### src/rtl/c_skip_pipe_adder_pkg.sv
// Shared constants and the pipeline stage record for the carry-skip pipelined adder.
// The optional sub flag in the record exists only when C_SKIP_SUB_EN is defined.
package c_skip_pipe_adder_pkg;

   localparam int DEF_WIDTH = 32;
   localparam int DEF_BLK   = 8;
   // Records are sized for the widest supported build; narrower builds zero-pad.
   localparam int REC_W     = DEF_WIDTH;

   typedef struct packed {
      logic             vld;
      logic [REC_W-1:0] ps;
      logic             carry;
      logic [REC_W-1:0] a;
      logic [REC_W-1:0] b;
`ifdef C_SKIP_SUB_EN
      logic             sub;
`endif
   } stage_rec_t;

endpackage

### src/rtl/c_skip_blk.sv
// Combinational carry-skip block: ripple add of BLK bits with a bypass of the
// carry-in when every bit propagates.
module c_skip_blk
   import c_skip_pipe_adder_pkg::*;
#(
   parameter int BLK = DEF_BLK
) (
   input  logic [BLK-1:0] a,
   input  logic [BLK-1:0] b,
   input  logic           cin,
   output logic [BLK-1:0] s,
   output logic           cout
);

   logic [BLK-1:0] p;
   logic [BLK:0]   c;

   always_comb begin
      p    = a ^ b;
      c    = '0;
      c[0] = cin;
      for (int j = 0; j < BLK; j++) begin
         c[j+1] = (a[j] & b[j]) | (p[j] & c[j]);
      end
      s    = p ^ c[BLK-1:0];
      cout = (&p) ? cin : c[BLK];
   end

endmodule

### src/rtl/c_skip_pipe_adder.sv
// Pipelined carry-skip adder: one BLK-bit block per stage, operands skewed by
// shifting, valid/ready handshake with full-pipeline stall. Optional subtract via C_SKIP_SUB_EN.
module c_skip_pipe_adder
   import c_skip_pipe_adder_pkg::*;
#(
   parameter int WIDTH = DEF_WIDTH,
   parameter int BLK   = DEF_BLK
) (
   input  logic           clk,
   input  logic           rst,
   input  logic           in_valid,
   output logic           in_ready,
   input  logic [WIDTH:1] a,
   input  logic [WIDTH:1] b,
   input  logic           cin,
`ifdef C_SKIP_SUB_EN
   input  logic           sub,
`endif
   output logic           out_valid,
   input  logic           out_ready,
   output logic [WIDTH:1] s,
   output logic           cout,
   output logic           ovf
);

   localparam int NBLK = WIDTH / BLK;

   if (BLK < 1 || WIDTH < BLK || (WIDTH % BLK) != 0) begin : g_bad_cfg
      $error("c_skip_pipe_adder: WIDTH must be a positive multiple of BLK");
   end
   if (WIDTH > REC_W) begin : g_too_wide
      $error("c_skip_pipe_adder: WIDTH exceeds the stage record width");
   end

   stage_rec_t src   [NBLK];
   stage_rec_t nxt   [NBLK];
   stage_rec_t stg_p [NBLK];

   logic [NBLK-1:0][BLK-1:0] blk_a, blk_b, blk_s;
   logic [NBLK-1:0]          blk_ci, blk_co;
   logic                     stall, ovf_nxt, ovf_p;

   assign stall    = stg_p[NBLK-1].vld & ~out_ready;
   assign in_ready = ~rst & ~stall;

   // Stage inputs: stage 1 reads the ports, stage k reads register k-1.
   // The current block's operand bits always sit in the low BLK bits.
   always_comb begin
      src[0]                = '0;
      src[0].vld            = in_valid & in_ready;
      src[0].a[WIDTH-1:0]   = a;
      src[0].b[WIDTH-1:0]   = b;
`ifdef C_SKIP_SUB_EN
      src[0].sub            = sub;
      src[0].carry          = sub | cin;
`else
      src[0].carry          = cin;
`endif
      for (int i = 1; i < NBLK; i++) begin
         src[i] = stg_p[i-1];
      end
      for (int i = 0; i < NBLK; i++) begin
         blk_a[i]  = src[i].a[BLK-1:0];
`ifdef C_SKIP_SUB_EN
         blk_b[i]  = src[i].b[BLK-1:0] ^ {BLK{src[i].sub}};
`else
         blk_b[i]  = src[i].b[BLK-1:0];
`endif
         blk_ci[i] = src[i].carry;
      end
   end

   for (genvar i = 0; i < NBLK; i++) begin : g_blk
      c_skip_blk #(.BLK(BLK)) u_blk (
         .a    (blk_a[i]),
         .b    (blk_b[i]),
         .cin  (blk_ci[i]),
         .s    (blk_s[i]),
         .cout (blk_co[i])
      );
   end

   // Overflow from the top block: carry into the MSB is a^b^s at that bit.
   always_comb begin
      for (int i = 0; i < NBLK; i++) begin
         nxt[i]       = src[i];
         nxt[i].ps    = src[i].ps | (REC_W'(blk_s[i]) << (i * BLK));
         nxt[i].carry = blk_co[i];
         nxt[i].a     = src[i].a >> BLK;
         nxt[i].b     = src[i].b >> BLK;
      end
      ovf_nxt = blk_a[NBLK-1][BLK-1] ^ blk_b[NBLK-1][BLK-1] ^
                blk_s[NBLK-1][BLK-1] ^ blk_co[NBLK-1];
   end

   // Stage registers p1..pNBLK; the whole pipe holds on an output stall.
   always_ff @(posedge clk) begin
      if (!stall) begin
         stg_p <= nxt;
         ovf_p <= ovf_nxt;
      end
      if (rst) begin
         for (int i = 0; i < NBLK; i++) begin
            stg_p[i].vld <= 1'b0;
         end
         stg_p[NBLK-1].ps    <= '0;
         stg_p[NBLK-1].carry <= 1'b0;
         ovf_p               <= 1'b0;
      end
   end

   assign out_valid = stg_p[NBLK-1].vld;
   assign s         = stg_p[NBLK-1].ps[WIDTH-1:0];
   assign cout      = stg_p[NBLK-1].carry;
   assign ovf       = ovf_p;

endmodule
### config.mk
export PLATFORM = asap7
export DESIGN_NAME = c_skip_pipe_adder
export DESIGN_NICKNAME = d
export VERILOG_FILES = /design/src/rtl/c_skip_pipe_adder_pkg.sv /design/src/rtl/c_skip_blk.sv /design/src/rtl/c_skip_pipe_adder.sv
export SDC_FILE = /design/constraint.sdc
export NUM_CORES = 1
export LEC_CHECK = 0
export ABC_AREA = 0
export BUFFER_PORTS_ARGS = -buffer_cell BUFx4_ASAP7_75t_R
export CAP_MARGIN = 20
export CORE_ASPECT_RATIO = 0.9
export CORE_UTILIZATION = 55
export CORNER = TC
export DETAILED_ROUTE_END_ITERATION = 10
export GPL_TIMING_DRIVEN = 0
export PLACE_DENSITY = 0.78
export SYNTH_ARGS = -nofsm -noshare
export SYNTH_HDL_FRONTEND = slang
export SYNTH_SLANG_ARGS = --single-unit
### constraint.sdc
# times in ps, capacitances in fF
create_clock -name clk -period 870 [get_ports clk]
set_clock_uncertainty 15 [all_clocks]
set_input_delay 87 -clock clk [delete_from_list [all_inputs] [get_ports clk]]
set_output_delay 87 -clock clk [all_outputs]
set_load 3 [all_outputs]
# --- Word-level counts from Yosys, hierarchy flattened ---
# Cells that the tools add are included.
totals:
  register_bits: 209
  input_bits: 69
  out_inout_bits: 36
  elab_cells: 143
classes:
  mux: 4
  bitwise_logic: 116
  n_reduce_logical: 4
op_table:
  columns: ["cell", "count"]
  rows:
  - ["bitwise AND 1 bit", 67]
  - ["XOR 8 bit", 8]
  - ["OR 1 bit", 32]
  - ["OR 32 x 24 -> 32 bit", 1]
  - ["OR 32 bit", 1]
  - ["AND reduction 8 bit", 4]
  - ["OR 8 x 16 -> 16 bit", 1]
  - ["2-to-1 mux 1 bit", 4]
  - ["NOT 1 bit", 3]
  - ["XOR 1 bit", 3]

# --- Longest topological paths before layout ---
# Gate-level depths: netlist of the first run.
logic_depth:
  depth_word: 19
  ltp_mapped: 18
  ltp_nobuf: 18

# --- By module ---
# From an unflattened synthesis of the first run, not the netlist that was laid out.
unflattened:
  cells_unflattened: 789
  area_unflattened_um2: 111.595
by_module_without_submodules:
  columns: ["mod", "instances", "cells_per_inst", "area_each_um2", "seq_area_each_um2"]
  rows:
  - ["c_skip_pipe_adder", 1, 693, 100.398, 53.946]
  - ["c_skip_blk", 4, 24, 2.799, 0.000]

# --- Least setup slack after synthesis of the first run ---
# OpenSTA, ideal clock, no wires.
synth_timing:
  path_type: "reg2reg"
  from: "register stg_p (netlist bit blk_b[24])"
  to: "register stg_p (netlist bit s[32])"
  setup_ps: 20.2
  t_arrival_ps: 430.6
  required_time_ps: 834.8
  setup_slack_ps: 404.3
  stages_incl_launch_ff: 18
  path_buffers: 0
  period_less_slack_ps: 465.7
  cell_sequence: "DFFHQNx1 INVx1 FAx1 INVx1 FAx1 INVx1 FAx1 INVx1 FAx1 INVx1 FAx1 INVx1 FAx1 FAx1 INVx1 FAx1 OR2x2 OA211x2"
synth_rtl:
  columns: ["item", "line_no", "text"]
  rows:
  - ["start: declaration", "c_skip_pipe_adder.sv:37", "stage_rec_t stg_p [NBLK];"]
  - ["start signal: assignment", "c_skip_pipe_adder.sv:99", "stg_p <= nxt;"]

==> results of run 1 <==
-- worst max-delay path, cell delays in order (launching register included) --
cell and delay [ps]:
DFFHQNx1 51, INVx1 19, FAx1 26, INVx1 18, FAx1 23, INVx1 18, FAx1 23, INVx1 18
FAx1 23, INVx1 17, FAx1 22, INVx1 17, FAx1 30, FAx1 34, INVx1 22, FAx1 45
OR2x2 26, OA211x2 25
-- cell type report --
class	count	area share
inverter	111	0.03849
multi-input combinational	406	0.3402
timing repair buffer	105	0.08473
tap	96	0.02219
sequential	185	0.4277
clock inverter	4	0.003352
clock buffer	27	0.04416
buffer	44	0.03919
-- per-layer routing --
metal	part of all wire	GRT usage	vias to the layer above
M1	-	-	2499
M2	0.40	0.2040	3435
M3	0.48	0.1867	314
M4	0.076	0.02878	75
M5	0.040	0.03108	0
M6	0	0	0
M7	0	0	-
-- sequential cells by signal (all words and copies together) (netlist names) --
name	count
ovf	1
cout	1
src	48
blk_a	24
blk_b	24
nxt	51
blk_ci	3
out_valid	1
s	32
-- final timing paths --
path	from	to	slack, ps	cells after the start
worst min-delay path	a[13]	blk_a[12]$_DFFE_PN_	13	2
worst max-delay path	blk_b[24]$_DFFE_PN_	s[32]$_SDFFE_PP0N_	381	17
worst min register to register	nxt[136]$_DFFE_PN_	blk_a[30]$_DFFE_PN_	33	1
worst max register to register	blk_b[24]$_DFFE_PN_	s[32]$_SDFFE_PP0N_	381	17
-- power by group through the flow --
stage / clock network, mW / logic [mW] / registers [mW]
2_1_floorplan: 0 / 0.0905 / 0.330
3_5_place_dp: 0 / 0.123 / 0.333
4_1_cts: 0.228 / 0.124 / 0.325
6_report: 0.227 / 0.123 / 0.324
3_3_place_gp: 0 / 0.121 / 0.332
5_1_grt: 0.235 / 0.129 / 0.326
-- layout by cell type, fill, tap and decap left out, types with 21 or more instances in the layout --
cell type,count
AND2x2,86
AO21x1,48
AOI21x1,69
BUFx10,21
BUFx4,105
DFFHQNx1,185
FAx1,32
INVx1,111
NAND2x1,63
NOR2x1,33
OA211x2,35
OA21x2,34
-- kinds of logic (layout without fill, tap and decap cells) --
kind of cell | count (synthesis) | after routing | synth area share
simple gates | 187 | 187 | 0.1539
compound gates | 186 | 186 | 0.1856
flops | 185 | 185 | 0.5058
buf+inv | 155 | 291 | 0.09187
fa+ha+maj | 32 | 32 | 0.06124
xor+xnor | 1 | 1 | 0.001504
-- timing repair --
item                                   in CTS  in global routing
endpoints found under the hold margin       0                  1
hold buffers                                0                  1
setup endpoints to repair                   0                  0
-- through the flow --
step	util	cell area, sq um	setup WS (ps)
6_report	0.6651	126.1	381.0
3_3_place_gp	0.6331	120.1	362.1
2_1_floorplan	-	106.7	404.3
4_1_cts	0.6647	126.1	379.3
3_5_place_dp	0.6331	120.1	359.4
5_1_grt	0.6651	126.1	357.8
==> results by group, run 1 <==
Status
  – Status: complete, no violations

STA
  – Final Hold Fails: 0
  – WHS: 13.43 ps
  – Final setup fails: 0
  – Slew @ Worst Pin: 67.07 ps
  – Tmin final: 489.0 ps
  – Slew HR: 0.7904
  – Setup TNS: 0 ps
  – Fin. max-slew vios: 0
  – Fin crit share: 0.5621
  – RSZ-0062 raised after global routing: no
  – Achievable Freq: 2045 MHz

Final layout
  – Nets@finish: 971
  – Footprint of the multi-input gates: 42.91 sq um
  – Area Overhead vs Synth: 18.26%
  – Share of layout cells above drive strength 1: 0.3866
  – ANT cells: 0
  – Layout fillers: 912
  – Final Non-Filler Cells: 978
  – FF/Latch Area: 53.95 sq um

Die
  – DIE AREA: 253.7 sq um
  – Core area: 189.7 sq um
  – Die height: 15.21 um
  – DIE WIDTH: 16.68 um
  – I/O Pins: 105
  – Starting Density: 0.5623
  – Row count: 48

Route
  – WL M4: 137 um
  – DRT antenna net count: 0
  – DRT iter0 DRCs: 131
  – M2 wire length: 719 um
  – DR WL/cell: 1.848 um
  – Vias per cell: 6.465
  – Via Count: 6323
  – DRC viols: 0
  – M3 WL: 876 um
  – DRT Wirelength: 1807 um
  – First-pass iteration count of the detailed router: 4

GRT
  – Gr ovfl total: 0
  – First-pass GRT wire length: 2967 um
  – GR Util All Layers: 0.09224
  – Largest net degree at the start of global routing: 17
  – Vias in the first global route: 6290

Worst setup path
  – Crit path max fanout: 2
  – Required @ worst endpoint: 926 ps
  – Critical Path End Type: register
  – Worst Setup Path Type: register to register
  – CP Data Arrival Time: 545 ps
  – CP Launch Type: register

Synth
  – Top cells by area, synth: DFFHQNx1, AOI21x1, AND2x2, FAx1, NAND2x1
  – Mean post-synth cell area: 0.1430 sq um
  – Top-count cell post-synth: DFFHQNx1
  – Post-synthesis sequential area ratio: 0.5058
  – Unique masters post-synth: 18
  – Ys async rst share: 0
  – Seq cells post-synth: 185
  – Ys Warns: 1
  – Leading area contributor after synthesis: DFFHQNx1
  – Syn Inst Count: 746
  – Net count after synthesis: 847
  – Synth top area share: 0.5058
  – Top post-synthesis cells by count: DFFHQNx1, INVx1, AND2x2
  – Ys flop type: DFFHQNx1
  – Mapped cell area: 106.7 sq um

Min path
  – HP Class: primary input to register

Place
  – Placed cells: 946
  – RD Place Congestion: 0.5552
  – DPL Wire Length: 1408 um
  – IO buf count: 104

Clock network
  – # Post-CTS Setup Buffers: 0
  – Clock slew at the register clock pins of the worst setup and hold paths: 20 ps
  – CTS Buffer Depth: 2
  – Root Buffer: BUFx4
  – Resized Gates After CTS: 0
  – Total CTS buffers: 17
  – Clock latency on the worst-skew pair: 86 ps
  – # clock sinks: 185
  – CTS H-tree depth: 4
  – CTS tree: done

Pwr
  – Comb pwr share: 0.182
  – NetSw: 0.1682 mW
  – Leak pwr: 115.0 nW
  – Power Total: 0.6741 mW
  – PwrDens: 5344 mW/mm^2
  – VDD IR max: 1.827 mV
  – Sequential share of power: 0.481
  – Clock power frac: 0.337
  – Pint: 0.5058 mW
  – Switching fraction of total power: 0.2496

Job
  – Max-cap violation count: 0
No activity file was read; power rests on OpenSTA's default activity.
==> run 2: changes to the inputs <==
clock period = 460 ps   (was 870 ps; I/O delays follow)
==> results by group, run 2 (same netlist as run 1, synthesis figures left out) <==
Status
  – Status: finished with violations
  – Failing checks: negative setup slack

Route
  – Vias per cell: 6.315
  – DRT antenna net count: 0
  – Via Count: 6946
  – DR WL/cell: 1.768 um
  – DRT iter0 DRCs: 83
  – DRT Wirelength: 1945 um
  – First-pass iteration count of the detailed router: 3
  – DRC viols: 0

Clock network
  – CTS tree: done
  – CTS H-tree depth: 4
  – # clock sinks: 185
  – Clock slew at the register clock pins of the worst setup and hold paths: 17 ps
  – Root Buffer: BUFx4
  – CTS Buffer Depth: 2
  – Clock latency on the worst-skew pair: 86 ps
  – Total CTS buffers: 17

STA
  – Final setup fails: 5
  – Fin. max-slew vios: 0
  – RSZ-0062 raised after global routing: yes
  – Setup ws final: -19.43 ps
  – Tmin final: 479.4 ps
  – Fin crit share: 1.042
  – WHS: 4.351 ps
  – Slew @ Worst Pin: 70.23 ps
  – Final Hold Fails: 0
  – Slew HR: 0.7805
  – Achievable Freq: 2086 MHz

Place
  – RD Place Congestion: 0.5552
  – Placed Area: 120.1 sq um
  – Pre-CTS setup slack: -27.28 ps
  – DPL Wire Length: 1421 um
  – Placed cells: 946
  – IO buf count: 104

Worst setup path
  – Flop2flop setup slack: -19 ps
  – FF-to-FF End: s[32]$_SDFFE_PP0N_
  – Worst Setup Path Type: register to register
  – Critical Path End Type: register
  – Crit. Startpoint: blk_b[24]$_DFFE_PN_
  – Worst r2r src: blk_b[24]$_DFFE_PN_
  – CP Data Arrival Time: 536 ps
  – Worst Setup EP: s[32]$_SDFFE_PP0N_
  – CP Launch Type: register
  – Required @ worst endpoint: 517 ps
  – Crit path max fanout: 2
  – Reg2Reg Depth: 17

GRT
  – Largest net degree at the start of global routing: 17
  – GR Util All Layers: 0.09805
  – Grt M3 use: 0.2033
  – GRT M2 Usage: 0.2180
  – Vias in the first global route: 6789
  – First-pass GRT wire length: 3187 um
  – Gr ovfl total: 0
  – Most Crowded Layer GR: M2
  – M4 layer usage reported by global route: 0.02771

Die
  – I/O Pins: 105
  – Row count: 48
  – Starting Density: 0.5623
  – Die height: 15.21 um
  – DIE AREA: 253.7 sq um
  – Core area: 189.7 sq um
  – DIE WIDTH: 16.68 um

Final layout
  – Max reg flops: 51
  – Layout fillers: 842
  – Area Overhead vs Synth: 27.72%
  – ANT cells: 0
  – Fin area: 136.2 sq um
  – Final Non-Filler Cells: 1100
  – Nets@finish: 1092
  – Most frequent cells in the layout: DFFHQNx1, BUFx2, INVx1
  – Commonest non-fill, non-tap cell in the layout: DFFHQNx1
  – Share of layout cells above drive strength 1: 0.4651

Pwr
  – PwrDens: 10030 mW/mm^2
  – Power Total: 1.366 mW
  – Leak pwr: 125.5 nW
  – VDD IR max: 3.524 mV

Job
  – Max-cap violation count: 0

Min path
  – HP Class: primary input to register
==> run 2: changes by cell type in the layout (fill, tap and decap cells not counted), moves of 2 or more <==
cell,delta
BUFx3,+5
INVx1,-4
BUFx24,+4
INVx5,-3
BUFx10,-2
BUFx2,+118
INVx2,+4
==> run 2: layer usage <==
metal	wire, um	vias to the layer above
M7	0	-
M6	0	0
M5	59	0
M4	153	75
M3	971	347
M2	760	3782
M1	-	2742
==> run 2: worst min-delay path by stage <==
| stage | slack (ps) | start | cells past startpoint | endpoint |
|---|---|---|---|---|
| floorplan | 26 | rst | 1 | out_valid$_SDFFE_PP0N_ |
| global placement | 36 | src[267]$_DFFE_PN_ | 1 | src[169]$_DFFE_PN_ |
| detailed placement | 37 | src[176]$_DFFE_PN_ | 1 | src[78]$_DFFE_PN_ |
| CTS | 3 | b[6] | 4 | src[266]$_DFFE_PN_ |
| global route | 1 | b[6] | 4 | src[266]$_DFFE_PN_ |
| finish | 4 | b[7] | 4 | src[267]$_DFFE_PN_ |
==> run 2: area by class of cell <==
type / count / area (sq um) / area share
Inverter: 111 / 4.913 / 0.03607
Clock buffer: 30 / 6.940 / 0.05095
Clock inverter: 2 / 0.1895 / 0.001391
Timing Repair Buffer: 226 / 19.58 / 0.1437
Tap cell: 96 / 2.799 / 0.02055
Sequential cell: 185 / 53.95 / 0.3960
Buffer: 44 / 4.943 / 0.03628
Multi-Input combinational cell: 406 / 42.91 / 0.3150
==> run 2: worst max-delay path, stage by stage, from the launching register on <==
cell and delay [ps]:
DFFHQNx1 55, INVx2 14, FAx1 23, INVx1 18
FAx1 23, INVx1 17, FAx1 23, INVx1 18
FAx1 23, INVx1 17, FAx1 22, INVx1 17
FAx1 32, FAx1 30, INVx1 20, FAx1 46
OR2x2 26, OA211x2 25
==> run 2: through the flow <==
| step | setup TNS (ps) | util |
|---|---|---|
| 6_report | -52.23 | 0.7183 |
| 5_1_grt | -203.5 | 0.7183 |
| 4_1_cts | -66.31 | 0.7173 |
| 3_5_place_dp | -76.48 | 0.6331 |
| 3_3_place_gp | -51.48 | 0.6331 |
| 2_1_floorplan | -5.745 | - |
==> run 2: what timing repair did <==
action / CTS / global route
gates resized for setup: 4 / 0
pin swaps: 2 / 2
hold buffers: 117 / 0
endpoints found under the hold margin: 58 / 0
endpoints found under the setup margin: 5 / 7
setup buffers: 3 / 2
==> run 2: power breakdown <==
part,switching [mW],internal (mW),total (mW),leakage (nW)
registers,0.0388,0.575,0.614,42.4
clock network,0.175,0.321,0.497,10.8
logic,0.113,0.142,0.255,72.3
==> run 3: changes to the inputs <==
TNS_END_PERCENT = 10   (was default)
==> results by group, run 3 (same netlist as run 1, synthesis figures left out) <==
Clock network
  – Total CTS buffers: 17
  – CTS H-tree depth: 4
  – CTS tree: done
  – CTS Buffer Depth: 2
  – Clock latency on the worst-skew pair: 85 ps
  – Root Buffer: BUFx4
  – # clock sinks: 185
  – Clock slew at the register clock pins of the worst setup and hold paths: 17 ps

Final layout
  – ANT cells: 0
  – Commonest non-fill, non-tap cell in the layout: DFFHQNx1
  – Final Non-Filler Cells: 1096
  – Layout fillers: 841
  – Share of layout cells above drive strength 1: 0.4620
  – Max reg flops: 51
  – Most frequent cells in the layout: DFFHQNx1, BUFx2, INVx1
  – Fin area: 135.9 sq um
  – Area Overhead vs Synth: 27.38%
  – Nets@finish: 1088

Route
  – DRC viols: 0
  – Vias per cell: 6.332
  – M2 wire length: 755 um
  – DR WL/cell: 1.775 um
  – M3 WL: 972 um
  – DRT Wirelength: 1945 um
  – First-pass iteration count of the detailed router: 3
  – Via Count: 6940
  – DRT antenna net count: 0
  – WL M4: 159 um
  – DRT iter0 DRCs: 82

Worst setup path
  – Critical Path End Type: register
  – Required @ worst endpoint: 516 ps
  – CP Data Arrival Time: 537 ps
  – Worst Setup Path Type: register to register
  – Crit path max fanout: 2
  – Flop2flop setup slack: -21 ps
  – Worst r2r src: blk_b[24]$_DFFE_PN_
  – Crit. Startpoint: blk_b[24]$_DFFE_PN_
  – CP Launch Type: register
  – Reg2Reg Depth: 17

GRT
  – First-pass GRT wire length: 3186 um
  – Gr ovfl total: 0
  – Largest net degree at the start of global routing: 17
  – GR Util All Layers: 0.09802
  – Vias in the first global route: 6783

Status
  – Failing checks: negative setup slack
  – Status: finished with violations

STA
  – Slew @ Worst Pin: 70.23 ps
  – Slew HR: 0.7805
  – Achievable Freq: 2080 MHz
  – Final Hold Fails: 0
  – RSZ-0062 raised after global routing: yes
  – Final setup fails: 5
  – Tmin final: 480.7 ps
  – Fin crit share: 1.045
  – Fin. max-slew vios: 0
  – Setup ws final: -20.72 ps

Min path
  – Hold wc startpoint: b[7]
  – Hold Path Cell Cnt: 4
  – HP Class: primary input to register

Place
  – DPL Wire Length: 1421 um
  – Placed cells: 946
  – IO buf count: 104
  – Placed Area: 120.1 sq um
  – RD Place Congestion: 0.5552

Die
  – Core area: 189.7 sq um
  – Starting Density: 0.5623
  – DIE WIDTH: 16.68 um
  – Row count: 48
  – I/O Pins: 105
  – Die height: 15.21 um
  – DIE AREA: 253.7 sq um

Pwr
  – VDD IR max: 3.522 mV
  – PwrDens: 10050 mW/mm^2
  – Leak pwr: 125.1 nW
  – Power Total: 1.365 mW

Job
  – Max-cap violation count: 0
run 3: worst paths after layout:
path,to
worst max-delay path,s[32]$_SDFFE_PP0N_
worst min-delay path,src[267]$_DFFE_PN_
worst max register to register,s[32]$_SDFFE_PP0N_
worst min register to register,src[80]$_DFFE_PN_
run 3: per-layer routing:
layer / vias up / GRT usage / share of wire
M7: - / 0 / 0
M6: 0 / 0 / 0
M5: 0 / 0.02832 / 0.030
M4: 76 / 0.02771 / 0.082
M3: 356 / 0.2034 / 0.50
M2: 3774 / 0.2178 / 0.39
M1: 2734 / - / -
run 3: where the power goes:
| group | total [mW] | switching (mW) | leakage [nW] | internal [mW] |
|---|---|---|---|---|
| clock | 0.497 | 0.176 | 10.8 | 0.321 |
| combinational | 0.254 | 0.113 | 71.8 | 0.141 |
| sequential | 0.614 | 0.0387 | 42.4 | 0.575 |
run 3: area by class of cell:
class	instances	area (sq um)	area share
tap	96	2.799	0.02061
sequential	185	53.95	0.3971
inverter	111	4.899	0.03606
buffer	44	4.943	0.03638
clock inverter	2	0.1895	0.001395
clock buffer	30	6.940	0.05108
multi-input combinational	406	42.91	0.3158
timing repair buffer	222	19.23	0.1416
run 3: what timing repair did:
| action | in CTS | in global routing |
|---|---|---|
| setup buffers | 1 | 0 |
| resized for setup | 2 | 1 |
| hold buffers | 117 | 0 |
| setup endpoints to repair | 5 | 7 |
| endpoints found under the hold margin | 58 | 0 |
| pin swaps | 1 | 0 |
run 3: worst max-delay path, cell delays in order (launching register included):
cell	delay, ps
DFFHQNx1	55
INVx2	14
FAx1	24
INVx1	18
FAx1	23
INVx1	17
FAx1	23
INVx1	18
FAx1	23
INVx1	17
FAx1	22
INVx1	17
FAx1	33
FAx1	30
INVx1	20
FAx1	46
OR2x2	26
OA211x2	25
run 3: through the flow:
stage	setup WS, ps	utilization	hold WS, ps	TNS, ps
4_1_cts	-23.41	0.7163	2.963	-70.80
3_3_place_gp	-23.29	0.6331	36.38	-51.48
5_1_grt	-52.25	0.7163	1.091	-207.2
6_report	-20.72	0.7163	4.776	-60.73
3_5_place_dp	-27.28	0.6331	36.88	-76.48
2_1_floorplan	-5.745	-	25.71	-5.745
